==> config.mk <==
export PLATFORM = ihp-sg13g2
export DESIGN_NAME = alu_exec_unit
export DESIGN_NICKNAME = d
export VERILOG_FILES = /design/src/rtl/alu_exec_unit.sv
export SDC_FILE = /design/constraint.sdc
export NUM_CORES = 1
export LEC_CHECK = 0
export BUFFER_PORTS_ARGS = -buffer_cell sg13g2_buf_2
export CAP_MARGIN = 15
export CORE_UTILIZATION = 50
export DETAILED_ROUTE_END_ITERATION = 8
export PLACE_DENSITY = 0.69
export SYNTH_ARGS = -nofsm -noshare
export SYNTH_HDL_FRONTEND = slang
export SYNTH_SLANG_ARGS = --single-unit
==> constraint.sdc <==
create_clock -name clk -period 5.25 [get_ports clk]
set_input_delay 0.2625 -clock clk [delete_from_list [all_inputs] [get_ports clk]]
set_output_delay 0.2625 -clock clk [all_outputs]
set_load 0.01 [all_outputs]
==> src/rtl/alu_exec_unit.sv <==
// rtl/alu_exec_unit.sv - integer execute stage: 2-stage ALU, result FIFO, CDB req/grant
//
// Purpose:
//   Accepts the oldest-ready instruction from the reservation station, computes
//   its result over two pipeline stages, queues it in a small result FIFO and
//   broadcasts the FIFO head on the CDB using a req/grant handshake.
//
// Ports:
//   clk, rst_n            clock, synchronous active-low reset
//   flush                 squash all in-flight and queued work
//   rs_ready/_slot        station offers an instruction in the given slot
//   rs_op, rs_opcode      ALU function and RISC-V major opcode
//   rs_vj, rs_vk, rs_imm  operand A, register operand B, sign-extended immediate
//   rs_rob_tag            destination ROB tag
//   execute_clear/_slot   instruction taken this cycle and its slot
//   cdb_req/grant         FIFO head valid / arbiter grant
//   cdb_tag, cdb_value    FIFO head tag and result (zero when FIFO is empty)
//   busy                  any pipeline stage or FIFO entry valid

module alu_exec_unit #(
  parameter int XLEN       = 32,
  parameter int TAG_W      = 5,
  parameter int SLOT_W     = 3,
  parameter int FIFO_DEPTH = 4
) (
  input  logic              clk,
  input  logic              rst_n,
  input  logic              flush,
  input  logic              rs_ready,
  input  logic [SLOT_W-1:0] rs_ready_slot,
  input  logic [3:0]        rs_op,
  input  logic [6:0]        rs_opcode,
  input  logic [XLEN-1:0]   rs_vj,
  input  logic [XLEN-1:0]   rs_vk,
  input  logic [XLEN-1:0]   rs_imm,
  input  logic [TAG_W-1:0]  rs_rob_tag,
  output logic              execute_clear,
  output logic [SLOT_W-1:0] execute_slot,
  output logic              cdb_req,
  input  logic              cdb_grant,
  output logic [TAG_W-1:0]  cdb_tag,
  output logic [XLEN-1:0]   cdb_value,
  output logic              busy
);

  localparam int PTR_W = (FIFO_DEPTH > 1) ? $clog2(FIFO_DEPTH) : 1;
  localparam int CNT_W = PTR_W + 1;
  localparam logic [CNT_W:0] DEPTH_C = FIFO_DEPTH[CNT_W:0];

  localparam logic [6:0] OPC_OP     = 7'b0110011;
  localparam logic [6:0] OPC_OP_IMM = 7'b0010011;
  localparam logic [6:0] OPC_LUI    = 7'b0110111;

  // Stage 1 registers
  logic              v1;
  logic [3:0]        s1_op;
  logic [6:0]        s1_opcode;
  logic [XLEN-1:0]   s1_a;
  logic [XLEN-1:0]   s1_b;
  logic [XLEN-1:0]   s1_imm;
  logic [TAG_W-1:0]  s1_tag;

  // Stage 2 registers
  logic              v2;
  logic [XLEN-1:0]   s2_result;
  logic [TAG_W-1:0]  s2_tag;

  // Result FIFO
  logic [XLEN-1:0]   fifo_value [FIFO_DEPTH];
  logic [TAG_W-1:0]  fifo_tag   [FIFO_DEPTH];
  logic [PTR_W-1:0]  wr_ptr;
  logic [PTR_W-1:0]  rd_ptr;
  logic [CNT_W-1:0]  count;

  logic [CNT_W:0]    occupancy;
  logic              push;
  logic              pop;
  logic [XLEN-1:0]   alu_result;
  logic [4:0]        shamt;

  // Every instruction already in flight owns a future FIFO entry, so counting
  // v1/v2 against the free space guarantees stage 2 can always push. A pop in
  // the same cycle is deliberately not credited, keeping this path short.
  assign occupancy = {1'b0, count} + {{CNT_W{1'b0}}, v1} + {{CNT_W{1'b0}}, v2};

  assign execute_clear = rst_n & rs_ready & ~flush & (occupancy < DEPTH_C);
  assign execute_slot  = execute_clear ? rs_ready_slot : '0;

  assign cdb_req   = (count != '0);
  assign cdb_tag   = cdb_req ? fifo_tag[rd_ptr]   : '0;
  assign cdb_value = cdb_req ? fifo_value[rd_ptr] : '0;
  assign busy      = v1 | v2 | cdb_req;

  assign push = v2 & ~flush;
  assign pop  = cdb_req & cdb_grant & ~flush;

  // Valid bits for both stages
  always_ff @(posedge clk) begin
    if (!rst_n) begin
      v1 <= 1'b0;
      v2 <= 1'b0;
    end else if (flush) begin
      v1 <= 1'b0;
      v2 <= 1'b0;
    end else begin
      v1 <= execute_clear;
      v2 <= v1;
    end
  end

  // Stage 1 payload; operand B is muxed here so stage 2 sees a single operand
  always_ff @(posedge clk) begin
    if (execute_clear) begin
      s1_op     <= rs_op;
      s1_opcode <= rs_opcode;
      s1_a      <= rs_vj;
      s1_b      <= (rs_opcode == OPC_OP_IMM) ? rs_imm : rs_vk;
      s1_imm    <= rs_imm;
      s1_tag    <= rs_rob_tag;
    end
  end

  always_comb begin
    alu_result = '0;
    shamt      = s1_b[4:0];
    case (s1_opcode)
      OPC_OP, OPC_OP_IMM: begin
        case (s1_op)
          4'd0: alu_result = s1_a + s1_b;
          // There is no SUBI; an OP-IMM with op=1 degrades to ADD
          4'd1: alu_result = (s1_opcode == OPC_OP_IMM) ? (s1_a + s1_b) : (s1_a - s1_b);
          4'd2: alu_result = s1_a << shamt;
          4'd3: alu_result = {{(XLEN-1){1'b0}}, ($signed(s1_a) < $signed(s1_b))};
          4'd4: alu_result = {{(XLEN-1){1'b0}}, (s1_a < s1_b)};
          4'd5: alu_result = s1_a ^ s1_b;
          4'd6: alu_result = s1_a >> shamt;
          4'd7: alu_result = $unsigned($signed(s1_a) >>> shamt);
          4'd8: alu_result = s1_a | s1_b;
          4'd9: alu_result = s1_a & s1_b;
          default: alu_result = '0;
        endcase
      end
      OPC_LUI: alu_result = s1_imm;
      // Unknown opcodes still complete with a zero result so the ROB entry retires
      default: alu_result = '0;
    endcase
  end

  always_ff @(posedge clk) begin
    s2_result <= alu_result;
    s2_tag    <= s1_tag;
  end

  // FIFO storage; pointers are reset, contents are not
  always_ff @(posedge clk) begin
    if (push) begin
      fifo_value[wr_ptr] <= s2_result;
      fifo_tag[wr_ptr]   <= s2_tag;
    end
  end

  always_ff @(posedge clk) begin
    if (!rst_n) begin
      wr_ptr <= '0;
      rd_ptr <= '0;
      count  <= '0;
    end else if (flush) begin
      wr_ptr <= '0;
      rd_ptr <= '0;
      count  <= '0;
    end else begin
      if (push) wr_ptr <= wr_ptr + PTR_W'(1);
      if (pop)  rd_ptr <= rd_ptr + PTR_W'(1);
      case ({push, pop})
        2'b10:   count <= count + CNT_W'(1);
        2'b01:   count <= count - CNT_W'(1);
        default: count <= count;
      endcase
    end
  end

endmodule

==> run_summary.xml, run 1 <==
<?xml version="1.0" encoding="UTF-8"?>
<metrics>
  <group name="status">
    <metric name="status" unit="">completed</metric>
  </group>
  <group name="global_routing">
    <metric name="grt.total_usage" unit="">0.118</metric>
    <metric name="total_overflow_reported_by_the_global_router" unit="">0</metric>
    <metric name="grt_pass1_vias" unit="">18300</metric>
    <metric name="initial_antenna_violation_count" unit="">0</metric>
    <metric name="first_pass_grt_wire_length" unit="mm">132</metric>
    <metric name="grt_start_max_net_pins" unit="">9</metric>
  </group>
  <group name="synth">
    <metric name="synth.top_cells.by_count" unit="">338 x sg13g2_mux2_1, 308 x sg13g2_dfrbpq_1, 242 x sg13g2_nor2_1</metric>
    <metric name="ys_types" unit="">39</metric>
    <metric name="synthMuxAreaShare" unit="">0.202</metric>
    <metric name="netlist.top_cell.by_area" unit="">sg13g2_dfrbpq_1</metric>
    <metric name="synthMostInstantiatedCell" unit="">sg13g2_mux2_1</metric>
    <metric name="synth_seq_area_share" unit="">0.400</metric>
    <metric name="ys_warn_count" unit="">1</metric>
    <metric name="synthTopCellsByArea" unit="">sg13g2_dfrbpq_1 40%, sg13g2_mux2_1 16%, sg13g2_o21ai_1 5.0%</metric>
    <metric name="post-synth-top-area-fraction" unit="">0.400</metric>
    <metric name="yosys.area_share.xor_xnor" unit="">0.0304</metric>
    <metric name="synth_compound_gate_area_share" unit="">0.135</metric>
    <metric name="area_share_of_and_or_nand_nor_cells_after_synthesis" unit="">0.168</metric>
    <metric name="synth_comb_area_leader" unit="">multiplexers</metric>
    <metric name="syn_area_per_cell" unit="sq um">16.1</metric>
    <metric name="netlist_instances" unit="">2336</metric>
    <metric name="synth_ff_type" unit="">sg13g2_dfrbpq_1</metric>
    <metric name="synth-seq-cells" unit="">308</metric>
    <metric name="synthesis.area" unit="sq um">37700</metric>
  </group>
  <group name="clock_tree">
    <metric name="number_of_clock_sinks" unit="">308</metric>
    <metric name="post_cts_hold_buffer_count" unit="">0</metric>
    <metric name="h-tree-depth" unit="">3</metric>
    <metric name="post-cts-setup-buffers" unit="">0</metric>
    <metric name="clock_latency" unit="ns">0.33</metric>
    <metric name="cts-resized-gates" unit="">0</metric>
    <metric name="cts_buffers" unit="">48</metric>
    <metric name="clock_tree.root_cell" unit="">sg13g2_buf_8</metric>
    <metric name="cts_tree" unit="">done</metric>
    <metric name="clkTransAtPathRegs" unit="ns">0.03</metric>
    <metric name="clk_path_buf_depth" unit="">3</metric>
  </group>
  <group name="cells_and_area">
    <metric name="finalNetCount" unit="">2941</metric>
    <metric name="share_of_final_layout_standard_cells_stronger_than_drive_strength_1" unit="">0.0805</metric>
    <metric name="filler_cell_count" unit="">4012</metric>
    <metric name="diodes" unit="">0</metric>
    <metric name="finalCoreUtilization" unit="">0.575</metric>
    <metric name="syn2layout_area_growth" unit="%">13.9</metric>
  </group>
  <group name="sta">
    <metric name="setup_total_negative_slack" unit="ns">0</metric>
    <metric name="report.final.hold_viol_count" unit="">0</metric>
    <metric name="timing.hold.ws" unit="ns">0.0951</metric>
    <metric name="grt_setup_unrepaired" unit="">false</metric>
    <metric name="final.setup.worst_slack" unit="ns">2.56</metric>
    <metric name="max_slew.worst_pin.slew" unit="ns">0.780</metric>
    <metric name="drv_slew" unit="">0</metric>
    <metric name="fanout_violations" unit="">0</metric>
    <metric name="max_freq" unit="MHz">372</metric>
    <metric name="final.min_clock_period" unit="ns">2.69</metric>
    <metric name="timing.slew.headroom" unit="">0.689</metric>
    <metric name="fin_worst_skew" unit="ns">0.0228</metric>
    <metric name="setup_viol_count_final" unit="">0</metric>
    <metric name="period_share" unit="">0.512</metric>
  </group>
  <group name="setup_path">
    <metric name="worstSetupEndpointType" unit="">flop</metric>
    <metric name="worst_r2r_endpoint" unit="">s2_result[30]</metric>
    <metric name="r2r_slack" unit="ns">2.56</metric>
    <metric name="worst_path_max_delay_cell" unit="">sg13g2_a221oi_1</metric>
    <metric name="worst_reg2reg_startpoint" unit="">s1_b[14]</metric>
    <metric name="worstSetupPathType" unit="">flop to flop</metric>
    <metric name="reg2regPathDepth" unit="">15</metric>
    <metric name="crit_chain" unit="">buf_1, nand2_1, a21oi_1, and4_1, nand3_1, and4_1, a221oi_1, nand3_1, and4_1, nor3_2, a21o_1, o21ai_1, xnor2_1, a221oi_1, o21ai_1</metric>
    <metric name="crit_path_max_fanout" unit="">8</metric>
    <metric name="worst-endpoint-required" unit="ns">5.44</metric>
    <metric name="worst_setup_path_start_kind" unit="">flop</metric>
    <metric name="critical_path.n_buffers_inverters" unit="">1</metric>
    <metric name="timing.critical_path.slowest_cell_delay" unit="ns">0.31</metric>
    <metric name="cp_delay_by_family_top" unit="">simple AND/OR/NAND/NOR gates</metric>
    <metric name="wp_data_arrival" unit="ns">2.88</metric>
    <metric name="path_common_cell" unit="">sg13g2_and4_1</metric>
  </group>
  <group name="flow_run">
    <metric name="max_cap_violations" unit="">0</metric>
  </group>
  <group name="floorplanning">
    <metric name="die-width" unit="microns">310</metric>
    <metric name="start_util" unit="">0.505</metric>
    <metric name="dieHeight" unit="microns">310</metric>
    <metric name="die_area" unit="sq um">95800</metric>
    <metric name="pin_count" unit="">163</metric>
    <metric name="floorplan.core_area" unit="sq um">74600</metric>
    <metric name="placementRows" unit="">72</metric>
    <metric name="num_tap_cells" unit="">0</metric>
  </group>
  <group name="route">
    <metric name="drt_pre_antenna_iters" unit="">5</metric>
    <metric name="highest_routing_layer_actually_used" unit="">Metal5</metric>
    <metric name="drc_errors" unit="">0</metric>
    <metric name="drt_iter0_drc" unit="">1518</metric>
    <metric name="route.metal3.wl" unit="mm">38.9</metric>
    <metric name="avgRoutedWirePerCell" unit="microns">31.4</metric>
    <metric name="finalWirelength" unit="mm">88.7</metric>
    <metric name="detail_route.wirelength.metal2" unit="mm">42.4</metric>
    <metric name="post_route_antenna_net_violation_count" unit="">0</metric>
    <metric name="vias_per_cell" unit="">6.51</metric>
    <metric name="wl_metal4" unit="mm">7.15</metric>
    <metric name="vias" unit="">18400</metric>
  </group>
  <group name="placement">
    <metric name="dp_slack" unit="ns">2.68</metric>
    <metric name="routability_cong" unit="">0.585</metric>
    <metric name="place_hpwl" unit="mm">72.7</metric>
    <metric name="port_buffers" unit="">162</metric>
  </group>
  <group name="min_path">
    <metric name="hold_depth" unit="">3</metric>
    <metric name="worstHoldPathType" unit="">primary input to flop</metric>
    <metric name="hp_start" unit="">rs_vj[3]</metric>
    <metric name="worstHoldEndpoint" unit="">s1_a[3]</metric>
  </group>
  <group name="pwr">
    <metric name="worst_ir_drop_vdd" unit="mV">3.89</metric>
    <metric name="power.leakage" unit="uW">2.21</metric>
    <metric name="areal_power_density_over_the_cells" unit="nW/um^2">173</metric>
  </group>
</metrics>
## state kept, by name, summed over array words and instances (netlist names), named ones only
register    count
fifo_value    128
s1_a           32
v1              1
s1_tag          5
s1_b           32
s1_imm         32
count           3
s2_result      32
wr_ptr          2
rd_ptr          2
s2_tag          5
v2              1
s1_opcode       7
s1_op           4
fifo_tag       20
## routing by layer
metal   vias up  global-route usage
Metal4       25              0.0128
Metal1     9090                   -
Metal5        -            0.000145
Metal2     8414               0.282
Metal3      826               0.186
## worst max path at each step
| stage | startpoint | end | slack, ns | cells past startpoint |
|---|---|---|---|---|
| after floorplan | s1_a[8] | s2_result[30] | 3.05 | 17 |
| final | s1_b[14] | s2_result[30] | 2.56 | 15 |
| after global placement | s1_b[14] | s2_result[30] | 2.71 | 15 |
| after CTS | v2 | execute_clear | 2.51 | 8 |
| after global routing | count[0] | execute_clear | 2.29 | 8 |
| after detailed placement | s1_b[14] | s2_result[30] | 2.68 | 15 |
## final cells by class
cell class	count	area, sq um	area share
Clock buffer	49	2030	0.0472
Clock inverter	1	10.9	0.000254
Inverter	55	301	0.00702
Multi-Input combinational cell	1721	20200	0.471
Sequential cell	308	15100	0.352
Tie cell	308	2240	0.0521
Timing Repair Buffer	379	3050	0.0710
## worst min-delay path: stages
cell	delay, ns
sg13g2_buf_2	0.06
sg13g2_nand2_1	0.03
sg13g2_o21ai_1	0.04
## cell families after synthesis
kind of cell / count (synthesis)
simple gates: 759
compound gates: 506
mux: 377
flops: 308
buf+inv: 306
xor+xnor: 79
other cells: 1
## cell usage in the layout, fill, tap and decap left out, types with 5 or more instances in the layout
| master | count |
|---|---|
| sg13g2_a21o_1 | 34 |
| sg13g2_a21oi_1 | 171 |
| sg13g2_a221oi_1 | 55 |
| sg13g2_a22oi_1 | 39 |
| sg13g2_and2_1 | 77 |
| sg13g2_and3_1 | 8 |
| sg13g2_and4_1 | 7 |
| sg13g2_buf_1 | 215 |
| sg13g2_buf_16 | 40 |
| sg13g2_buf_2 | 164 |
| sg13g2_buf_8 | 9 |
| sg13g2_dfrbpq_1 | 308 |
| sg13g2_inv_1 | 54 |
| sg13g2_mux2_1 | 338 |
| sg13g2_mux4_1 | 39 |
| sg13g2_nand2_1 | 188 |
| sg13g2_nand2b_1 | 46 |
| sg13g2_nand3_1 | 63 |
| sg13g2_nand3b_1 | 5 |
| sg13g2_nand4_1 | 13 |
| sg13g2_nor2_1 | 242 |
| sg13g2_nor2b_1 | 33 |
| sg13g2_nor3_1 | 31 |
| sg13g2_nor3_2 | 5 |
| sg13g2_nor4_1 | 14 |
| sg13g2_o21ai_1 | 206 |
| sg13g2_or2_1 | 13 |
| sg13g2_tiehi | 308 |
| sg13g2_xnor2_1 | 53 |
| sg13g2_xor2_1 | 26 |
## report_power, final
group / internal (uW) / switching (uW)
logic: 788 / 1200
clock network: 1230 / 687
registers: 3400 / 135
## metrics by stage
step           total power (uW)  cells  area, sq um
2_1_floorplan              5010   2643        39900
3_3_place_gp               5460   2771        40900
3_5_place_dp               5480   2771        40900
4_1_cts                    7400   2821        42900
5_1_grt                    7710   2821        42900
6_report                   7440   2821        42900
Power figures use the tool's default switching activity.
==> run 2, diff against run 1 <==
--- a/config.mk
+++ b/config.mk
@@ -5,6 +5,7 @@
 export SDC_FILE = /design/constraint.sdc
 export NUM_CORES = 1
 export LEC_CHECK = 0
+export ABC_AREA = 1
 export BUFFER_PORTS_ARGS = -buffer_cell sg13g2_buf_2
 export CAP_MARGIN = 15
 export CORE_UTILIZATION = 50
==> constraint.sdc (replaced) <==
create_clock -name clk -period 2.6 [get_ports clk]
set_input_delay 0.13 -clock clk [delete_from_list [all_inputs] [get_ports clk]]
set_output_delay 0.13 -clock clk [all_outputs]
set_load 0.01 [all_outputs]
==> run_summary.xml, run 2 <==
<?xml version="1.0" encoding="UTF-8"?>
<metrics>
  <group name="route">
    <metric name="vias" unit="">22300</metric>
    <metric name="avgRoutedWirePerCell" unit="microns">25.6</metric>
    <metric name="drt_iter0_drc" unit="">1612</metric>
    <metric name="vias_per_cell" unit="">6.05</metric>
    <metric name="wl_metal4" unit="mm">8.29</metric>
    <metric name="finalWirelength" unit="mm">94.4</metric>
    <metric name="post_route_antenna_net_violation_count" unit="">0</metric>
    <metric name="route.metal3.wl" unit="mm">40.4</metric>
    <metric name="drt_pre_antenna_iters" unit="">5</metric>
    <metric name="drc_errors" unit="">0</metric>
    <metric name="detail_route.wirelength.metal2" unit="mm">45.6</metric>
  </group>
  <group name="setup_path">
    <metric name="worst-endpoint-required" unit="ns">2.79</metric>
    <metric name="reg2regPathDepth" unit="">29</metric>
    <metric name="worst_r2r_endpoint" unit="">s2_result[9]</metric>
    <metric name="r2r_slack" unit="ns">-0.004</metric>
    <metric name="worst_reg2reg_startpoint" unit="">s1_a[1]</metric>
    <metric name="path_common_cell" unit="">sg13g2_buf_1</metric>
    <metric name="crit_path_max_fanout" unit="">5</metric>
    <metric name="worstSetupEndpoint" unit="">s2_result[9]</metric>
    <metric name="wp_data_arrival" unit="ns">2.80</metric>
    <metric name="worst_path_max_delay_cell" unit="">sg13g2_dfrbpq_2</metric>
    <metric name="worst_setup_path_start_kind" unit="">flop</metric>
    <metric name="worstSetupPathType" unit="">flop to flop</metric>
    <metric name="worst_setup_path_startpoint" unit="">s1_a[1]</metric>
    <metric name="timing.critical_path.slowest_cell_delay" unit="ns">0.21</metric>
    <metric name="worstSetupEndpointType" unit="">flop</metric>
  </group>
  <group name="cells_and_area">
    <metric name="most_common_library_cell_in_the_layout_ignoring_fill_and_taps" unit="">sg13g2_a21oi_1</metric>
    <metric name="area.sequential" unit="sq um">15100</metric>
    <metric name="stdcell_count" unit="">3691</metric>
    <metric name="syn2layout_area_growth" unit="%">20.9</metric>
    <metric name="share_of_final_layout_standard_cells_stronger_than_drive_strength_1" unit="">0.0924</metric>
    <metric name="max_flop_register" unit="">fifo_value</metric>
    <metric name="filler_cell_count" unit="">4122</metric>
    <metric name="multiInputGateArea" unit="sq um">18600</metric>
    <metric name="diodes" unit="">0</metric>
    <metric name="mostFrequentLayoutCells" unit="">438 x sg13g2_a21oi_1, 434 x sg13g2_nand2_1, 357 x sg13g2_inv_1</metric>
    <metric name="largest_register_ffs" unit="">128</metric>
    <metric name="finalCoreUtilization" unit="">0.617</metric>
    <metric name="finalNetCount" unit="">3811</metric>
    <metric name="finalInstanceArea" unit="sq um">45200</metric>
  </group>
  <group name="pwr">
    <metric name="areal_power_density_over_the_cells" unit="nW/um^2">314</metric>
    <metric name="power.leakage" unit="uW">1.96</metric>
    <metric name="worst_ir_drop_vdd" unit="mV">8.13</metric>
  </group>
  <group name="floorplanning">
    <metric name="die_area" unit="sq um">95200</metric>
    <metric name="pin_count" unit="">163</metric>
    <metric name="die-width" unit="microns">309</metric>
    <metric name="placementRows" unit="">71</metric>
    <metric name="dieHeight" unit="microns">309</metric>
    <metric name="floorplan.core_area" unit="sq um">73300</metric>
    <metric name="start_util" unit="">0.510</metric>
    <metric name="num_tap_cells" unit="">0</metric>
  </group>
  <group name="synth">
    <metric name="synthMuxAreaShare" unit="">0.0189</metric>
    <metric name="synth_ff_type" unit="">sg13g2_dfrbpq_1</metric>
    <metric name="netlist_instances" unit="">2983</metric>
    <metric name="synth-seq-cells" unit="">308</metric>
    <metric name="synthTopCellsByArea" unit="">sg13g2_dfrbpq_1 40%, sg13g2_a21oi_1 11%, sg13g2_nand2_1 8.6%</metric>
    <metric name="ys_warn_count" unit="">1</metric>
    <metric name="area_share_of_and_or_nand_nor_cells_after_synthesis" unit="">0.249</metric>
    <metric name="ys_types" unit="">33</metric>
    <metric name="synth_compound_gate_area_share" unit="">0.221</metric>
    <metric name="syn_area_per_cell" unit="sq um">12.5</metric>
    <metric name="synth_comb_area_leader" unit="">simple AND/OR/NAND/NOR gates</metric>
    <metric name="synthMostInstantiatedCell" unit="">sg13g2_nand2_1</metric>
    <metric name="synth_seq_area_share" unit="">0.403</metric>
    <metric name="synth.top_cells.by_count" unit="">441 x sg13g2_nand2_1, 440 x sg13g2_a21oi_1, 357 x sg13g2_inv_1</metric>
    <metric name="netlist.top_cell.by_area" unit="">sg13g2_dfrbpq_1</metric>
    <metric name="yosys.area_share.xor_xnor" unit="">0.00621</metric>
    <metric name="post-synth-top-area-fraction" unit="">0.403</metric>
    <metric name="synthesis.area" unit="sq um">37400</metric>
  </group>
  <group name="global_routing">
    <metric name="first_pass_grt_wire_length" unit="mm">144</metric>
    <metric name="total_overflow_reported_by_the_global_router" unit="">0</metric>
    <metric name="grt_pass1_vias" unit="">21400</metric>
    <metric name="grt_start_max_net_pins" unit="">9</metric>
    <metric name="initial_antenna_violation_count" unit="">0</metric>
    <metric name="grt.total_usage" unit="">0.127</metric>
  </group>
  <group name="sta">
    <metric name="max_slew.worst_pin.slew" unit="ns">0.548</metric>
    <metric name="drv_slew" unit="">0</metric>
    <metric name="max_freq" unit="MHz">384</metric>
    <metric name="fanout_violations" unit="">0</metric>
    <metric name="timing.slew.headroom" unit="">0.781</metric>
    <metric name="final.min_clock_period" unit="ns">2.60</metric>
    <metric name="report.final.hold_viol_count" unit="">0</metric>
    <metric name="period_share" unit="">1.00</metric>
    <metric name="fin_worst_skew" unit="ns">0.0224</metric>
    <metric name="grt_setup_unrepaired" unit="">true</metric>
    <metric name="final.setup.worst_slack" unit="ns">-0.00387</metric>
    <metric name="setup_viol_count_final" unit="">1</metric>
  </group>
  <group name="clock_tree">
    <metric name="clkTransAtPathRegs" unit="ns">0.03</metric>
    <metric name="clock_tree.root_cell" unit="">sg13g2_buf_8</metric>
    <metric name="number_of_clock_sinks" unit="">308</metric>
    <metric name="cts_buffers" unit="">48</metric>
    <metric name="cts_tree" unit="">done</metric>
    <metric name="clock_latency" unit="ns">0.34</metric>
    <metric name="clk_path_buf_depth" unit="">3</metric>
    <metric name="h-tree-depth" unit="">3</metric>
  </group>
  <group name="placement">
    <metric name="place.detailed.instances" unit="">3486</metric>
    <metric name="place_hpwl" unit="mm">76.4</metric>
    <metric name="port_buffers" unit="">162</metric>
    <metric name="routability_cong" unit="">0.603</metric>
    <metric name="placedInstanceArea" unit="sq um">41300</metric>
  </group>
  <group name="min_path">
    <metric name="worstHoldPathType" unit="">primary input to flop</metric>
  </group>
  <group name="status">
    <metric name="violations" unit="">setup timing</metric>
    <metric name="status" unit="">complete, but fails checks</metric>
  </group>
  <group name="flow_run">
    <metric name="max_cap_violations" unit="">0</metric>
  </group>
</metrics>
run 2: cell types whose count changed in the layout (fill, tap and decap cells not counted), moves of 106 or more:
cell / previous run / this run
sg13g2_buf_1: 215 / 321
sg13g2_nand2_1: 188 / 434
sg13g2_inv_1: 54 / 357
sg13g2_o21ai_1: 206 / 330
sg13g2_a21oi_1: 171 / 438
sg13g2_mux2_1: 338 / 39
run 2: worst min-delay path by stage:
stage | from | to | slack, ns | depth (start not counted)
final | rs_imm[13] | s1_b[13] | 0.03 | 3
after global routing | rs_vk[29] | s1_b[29] | 0.0003 | 3
after CTS | rs_imm[13] | s1_b[13] | 0.00003 | 3
after detailed placement | s1_tag[4] | s2_tag[4] | 0.20 | 0
after global placement | s1_tag[1] | s2_tag[1] | 0.19 | 0
after floorplan | s1_tag[0] | s2_tag[0] | 0.19 | 0
run 2: routing by layer:
| metal | global-route usage | part of all wire | vias up |
|---|---|---|---|
| Metal1 | - | - | 11100 |
| Metal4 | 0.0111 | 0.088 | 21 |
| Metal3 | 0.199 | 0.43 | 1135 |
| Metal2 | 0.309 | 0.48 | 10100 |
| Metal5 | 0 | 0.0011 | - |
run 2: metrics by stage:
step | TNS (ns) | setup WS, ns | hold slack (ns) | total power (uW)
floorplan | 0 | 0.280 | 0.193 | 9160
global placement | 0 | 0.0794 | 0.194 | 9980
detailed placement | 0 | 0.00248 | 0.197 | 10000
CTS | 0 | 0.0133 | 0.0000328 | 14000
global route | -1.58 | -0.225 | 0.000251 | 14800
finish | -0.00387 | -0.00387 | 0.0307 | 14200
run 2: kinds of logic after synthesis:
family / after synthesis
compound gates: 876
xor+xnor: 16
buf+inv: 593
flops: 308
mux: 39
other cells: 1
simple gates: 1150
run 2: final cells by class:
cell class / instances / area share
repair buffers: 585 / 0.118
clock inverters: 1 / 0.000241
multi-input cells: 2081 / 0.411
inverters: 359 / 0.0434
tie cells: 308 / 0.0494
flip-flops and latches: 308 / 0.334
clock buffers: 49 / 0.0448
run 2: critical path: cells and delay by family (launching register included):
| family | cells | cell delay, ns |
|---|---|---|
| buffers and inverters | 16 | 1.08 |
| and+or+nand+nor | 9 | 0.76 |
| DFF | 1 | 0.21 |
| AOI/OAI and AO/OA | 4 | 0.42 |
run 2: power breakdown:
group          switching [uW]  total (uW)  internal, uW
logic                    2210        3400          1190
clock network            1380        3860          2480
registers                 181        6930          6750
run 2: repair_timing:
item	4_1_cts	5_1_grt
endpoints found under the setup margin	2	15
setup buffers	46	39
gates cloned	0	0
hold buffers	78	2
hold endpoints to repair	96	2
gates resized for setup	2	19
pin swaps	1	15
==> run 3, diff against run 2 <==
--- a/config.mk
+++ b/config.mk
@@ -6,11 +6,13 @@
 export NUM_CORES = 1
 export LEC_CHECK = 0
 export ABC_AREA = 1
+export ABC_CLOCK_PERIOD_IN_PS = 2600
 export BUFFER_PORTS_ARGS = -buffer_cell sg13g2_buf_2
 export CAP_MARGIN = 15
-export CORE_UTILIZATION = 50
+export CORE_MARGIN = 24
+export CORE_UTILIZATION = 61
 export DETAILED_ROUTE_END_ITERATION = 8
-export PLACE_DENSITY = 0.69
+export PLACE_DENSITY = 0.82
 export SYNTH_ARGS = -nofsm -noshare
 export SYNTH_HDL_FRONTEND = slang
 export SYNTH_SLANG_ARGS = --single-unit
==> run_summary.xml, run 3 (synthesized netlist as in run 2, its figures left out) <==
<?xml version="1.0" encoding="UTF-8"?>
<metrics>
  <group name="pwr">
    <metric name="areal_power_density_over_the_cells" unit="nW/um^2">317</metric>
    <metric name="power.leakage" unit="uW">1.18</metric>
    <metric name="worst_ir_drop_vdd" unit="mV">6.03</metric>
  </group>
  <group name="cells_and_area">
    <metric name="max_flop_register" unit="">fifo_value</metric>
    <metric name="finalNetCount" unit="">3795</metric>
    <metric name="most_common_library_cell_in_the_layout_ignoring_fill_and_taps" unit="">sg13g2_a21oi_1</metric>
    <metric name="mostFrequentLayoutCells" unit="">438 x sg13g2_a21oi_1, 431 x sg13g2_nand2_1, 354 x sg13g2_inv_1</metric>
    <metric name="diodes" unit="">0</metric>
    <metric name="syn2layout_area_growth" unit="%">20.0</metric>
    <metric name="share_of_final_layout_standard_cells_stronger_than_drive_strength_1" unit="">0.0944</metric>
    <metric name="largest_register_ffs" unit="">128</metric>
  </group>
  <group name="placement">
    <metric name="port_buffers" unit="">162</metric>
    <metric name="place_hpwl" unit="mm">75.6</metric>
    <metric name="routability_cong" unit="">0.624</metric>
  </group>
  <group name="setup_path">
    <metric name="worst-endpoint-required" unit="ns">2.78</metric>
    <metric name="worst_setup_path_start_kind" unit="">flop</metric>
    <metric name="worst_reg2reg_startpoint" unit="">s1_a[0]</metric>
    <metric name="worst_path_max_delay_cell" unit="">sg13g2_dfrbpq_1</metric>
    <metric name="worst_r2r_endpoint" unit="">s2_result[30]</metric>
    <metric name="critical_path.n_buffers_inverters" unit="">2</metric>
    <metric name="crit_path_max_fanout" unit="">3</metric>
    <metric name="cp_delay_by_family_top" unit="">simple AND/OR/NAND/NOR gates</metric>
    <metric name="reg2regPathDepth" unit="">37</metric>
    <metric name="worstSetupEndpointType" unit="">flop</metric>
    <metric name="timing.critical_path.slowest_cell_delay" unit="ns">0.19</metric>
    <metric name="path_common_cell" unit="">sg13g2_nand2_2</metric>
    <metric name="r2r_slack" unit="ns">-0.01</metric>
    <metric name="worstSetupPathType" unit="">flop to flop</metric>
    <metric name="wp_data_arrival" unit="ns">2.79</metric>
  </group>
  <group name="floorplanning">
    <metric name="die_area" unit="sq um">87400</metric>
    <metric name="die-width" unit="microns">296</metric>
    <metric name="floorplan.core_area" unit="sq um">59800</metric>
    <metric name="pin_count" unit="">163</metric>
    <metric name="start_util" unit="">0.626</metric>
    <metric name="num_tap_cells" unit="">0</metric>
    <metric name="placementRows" unit="">64</metric>
    <metric name="dieHeight" unit="microns">296</metric>
  </group>
  <group name="sta">
    <metric name="setup_total_negative_slack" unit="ns">-0.0271</metric>
    <metric name="report.final.hold_viol_count" unit="">0</metric>
    <metric name="period_share" unit="">1.01</metric>
    <metric name="setup_viol_count_final" unit="">3</metric>
    <metric name="max_freq" unit="MHz">383</metric>
    <metric name="grt_setup_unrepaired" unit="">true</metric>
    <metric name="timing.slew.headroom" unit="">0.822</metric>
    <metric name="timing.hold.ws" unit="ns">0.0280</metric>
    <metric name="max_slew.worst_pin.slew" unit="ns">0.446</metric>
    <metric name="fanout_violations" unit="">0</metric>
    <metric name="final.setup.worst_slack" unit="ns">-0.0133</metric>
    <metric name="fin_worst_skew" unit="ns">0.0213</metric>
    <metric name="final.min_clock_period" unit="ns">2.61</metric>
    <metric name="drv_slew" unit="">0</metric>
  </group>
  <group name="clock_tree">
    <metric name="cts_tree" unit="">done</metric>
    <metric name="clkTransAtPathRegs" unit="ns">0.03</metric>
    <metric name="clock_tree.root_cell" unit="">sg13g2_buf_8</metric>
    <metric name="clk_path_buf_depth" unit="">3</metric>
    <metric name="cts_buffers" unit="">48</metric>
    <metric name="number_of_clock_sinks" unit="">308</metric>
    <metric name="clock_latency" unit="ns">0.32</metric>
    <metric name="h-tree-depth" unit="">3</metric>
  </group>
  <group name="route">
    <metric name="drc_errors" unit="">0</metric>
    <metric name="post_route_antenna_net_violation_count" unit="">0</metric>
    <metric name="drt_pre_antenna_iters" unit="">7</metric>
    <metric name="vias_per_cell" unit="">6.22</metric>
    <metric name="finalWirelength" unit="mm">95.0</metric>
    <metric name="avgRoutedWirePerCell" unit="microns">25.8</metric>
    <metric name="vias" unit="">22800</metric>
    <metric name="drt_iter0_drc" unit="">2087</metric>
  </group>
  <group name="global_routing">
    <metric name="initial_antenna_violation_count" unit="">0</metric>
    <metric name="grt.total_usage" unit="">0.136</metric>
    <metric name="grt_start_max_net_pins" unit="">9</metric>
    <metric name="grt_pass1_vias" unit="">21300</metric>
    <metric name="total_overflow_reported_by_the_global_router" unit="">0</metric>
    <metric name="first_pass_grt_wire_length" unit="mm">144</metric>
  </group>
  <group name="min_path">
    <metric name="worstHoldPathType" unit="">primary input to flop</metric>
    <metric name="hold_depth" unit="">3</metric>
    <metric name="worstHoldEndpoint" unit="">s1_a[13]</metric>
    <metric name="hp_start" unit="">rs_vj[13]</metric>
  </group>
  <group name="flow_run">
    <metric name="max_cap_violations" unit="">0</metric>
  </group>
  <group name="status">
    <metric name="violations" unit="">setup timing</metric>
    <metric name="status" unit="">complete, but fails checks</metric>
  </group>
</metrics>
[run 3: worst min-delay path, stage by stage]
cell            delay (ns)
sg13g2_buf_2          0.05
sg13g2_nor2_1         0.05
sg13g2_a21oi_1        0.05
[run 3: routing by layer]
metal	part of all wire	wire, microns	vias up	track usage
Metal2	0.48	45500	10300	0.342
Metal3	0.41	39300	1428	0.204
Metal1	-	-	11100	-
Metal4	0.11	10000	47	0.0140
Metal5	0.0018	167	-	0
[run 3: where the power goes]
part	switching (uW)	internal (uW)	total [uW]
clock network	1390	2490	3870
registers	195	6750	6940
logic	2230	1190	3420
[run 3: layout make-up]
| cell class | instances | area, sq um |
|---|---|---|
| sequential | 308 | 15100 |
| tie | 308 | 2240 |
| clock buffer | 49 | 2030 |
| multi-input combinational | 2081 | 18600 |
| timing repair buffer | 569 | 4990 |
| fill | 2835 | 14900 |
| inverter | 359 | 1970 |
| clock inverter | 1 | 10.9 |
[run 3: worst max-delay path by stage]
stage	from	endpoint	slack (ns)	depth (start not counted)
6_report	s1_a[0]	s2_result[30]	-0.01	37
4_1_cts	s1_b[1]	s2_result[31]	0.004	30
5_1_grt	s1_a[2]	s2_result[0]	-0.25	37
3_3_place_gp	s1_a[1]	s2_result[31]	0.1	35
3_5_place_dp	s1_b[1]	s2_result[31]	-0.03	30
2_1_floorplan	s1_b[0]	s2_result[31]	0.28	31
[run 3: metrics by stage]
stage	std cells	worst slack, ns	power [uW]	util	instance area, sq um
final	3675	-0.0133	14200	0.751	44900
after floorplan	3290	0.280	9160	-	39600
after CTS	3627	0.00439	13900	0.743	44400
after global placement	3492	0.0995	9890	0.691	41300
after global routing	3675	-0.245	14700	0.751	44900
after detailed placement	3492	-0.0336	9980	0.691	41300
[run 3: what timing repair did]
| action | 4_1_cts | 5_1_grt |
|---|---|---|
| pin swaps | 3 | 22 |
| hold endpoints to repair | 59 | 7 |
| gates resized for setup | 4 | 34 |
| hold buffers | 49 | 6 |
| setup buffers | 36 | 50 |
| setup endpoints to repair | 4 | 16 |
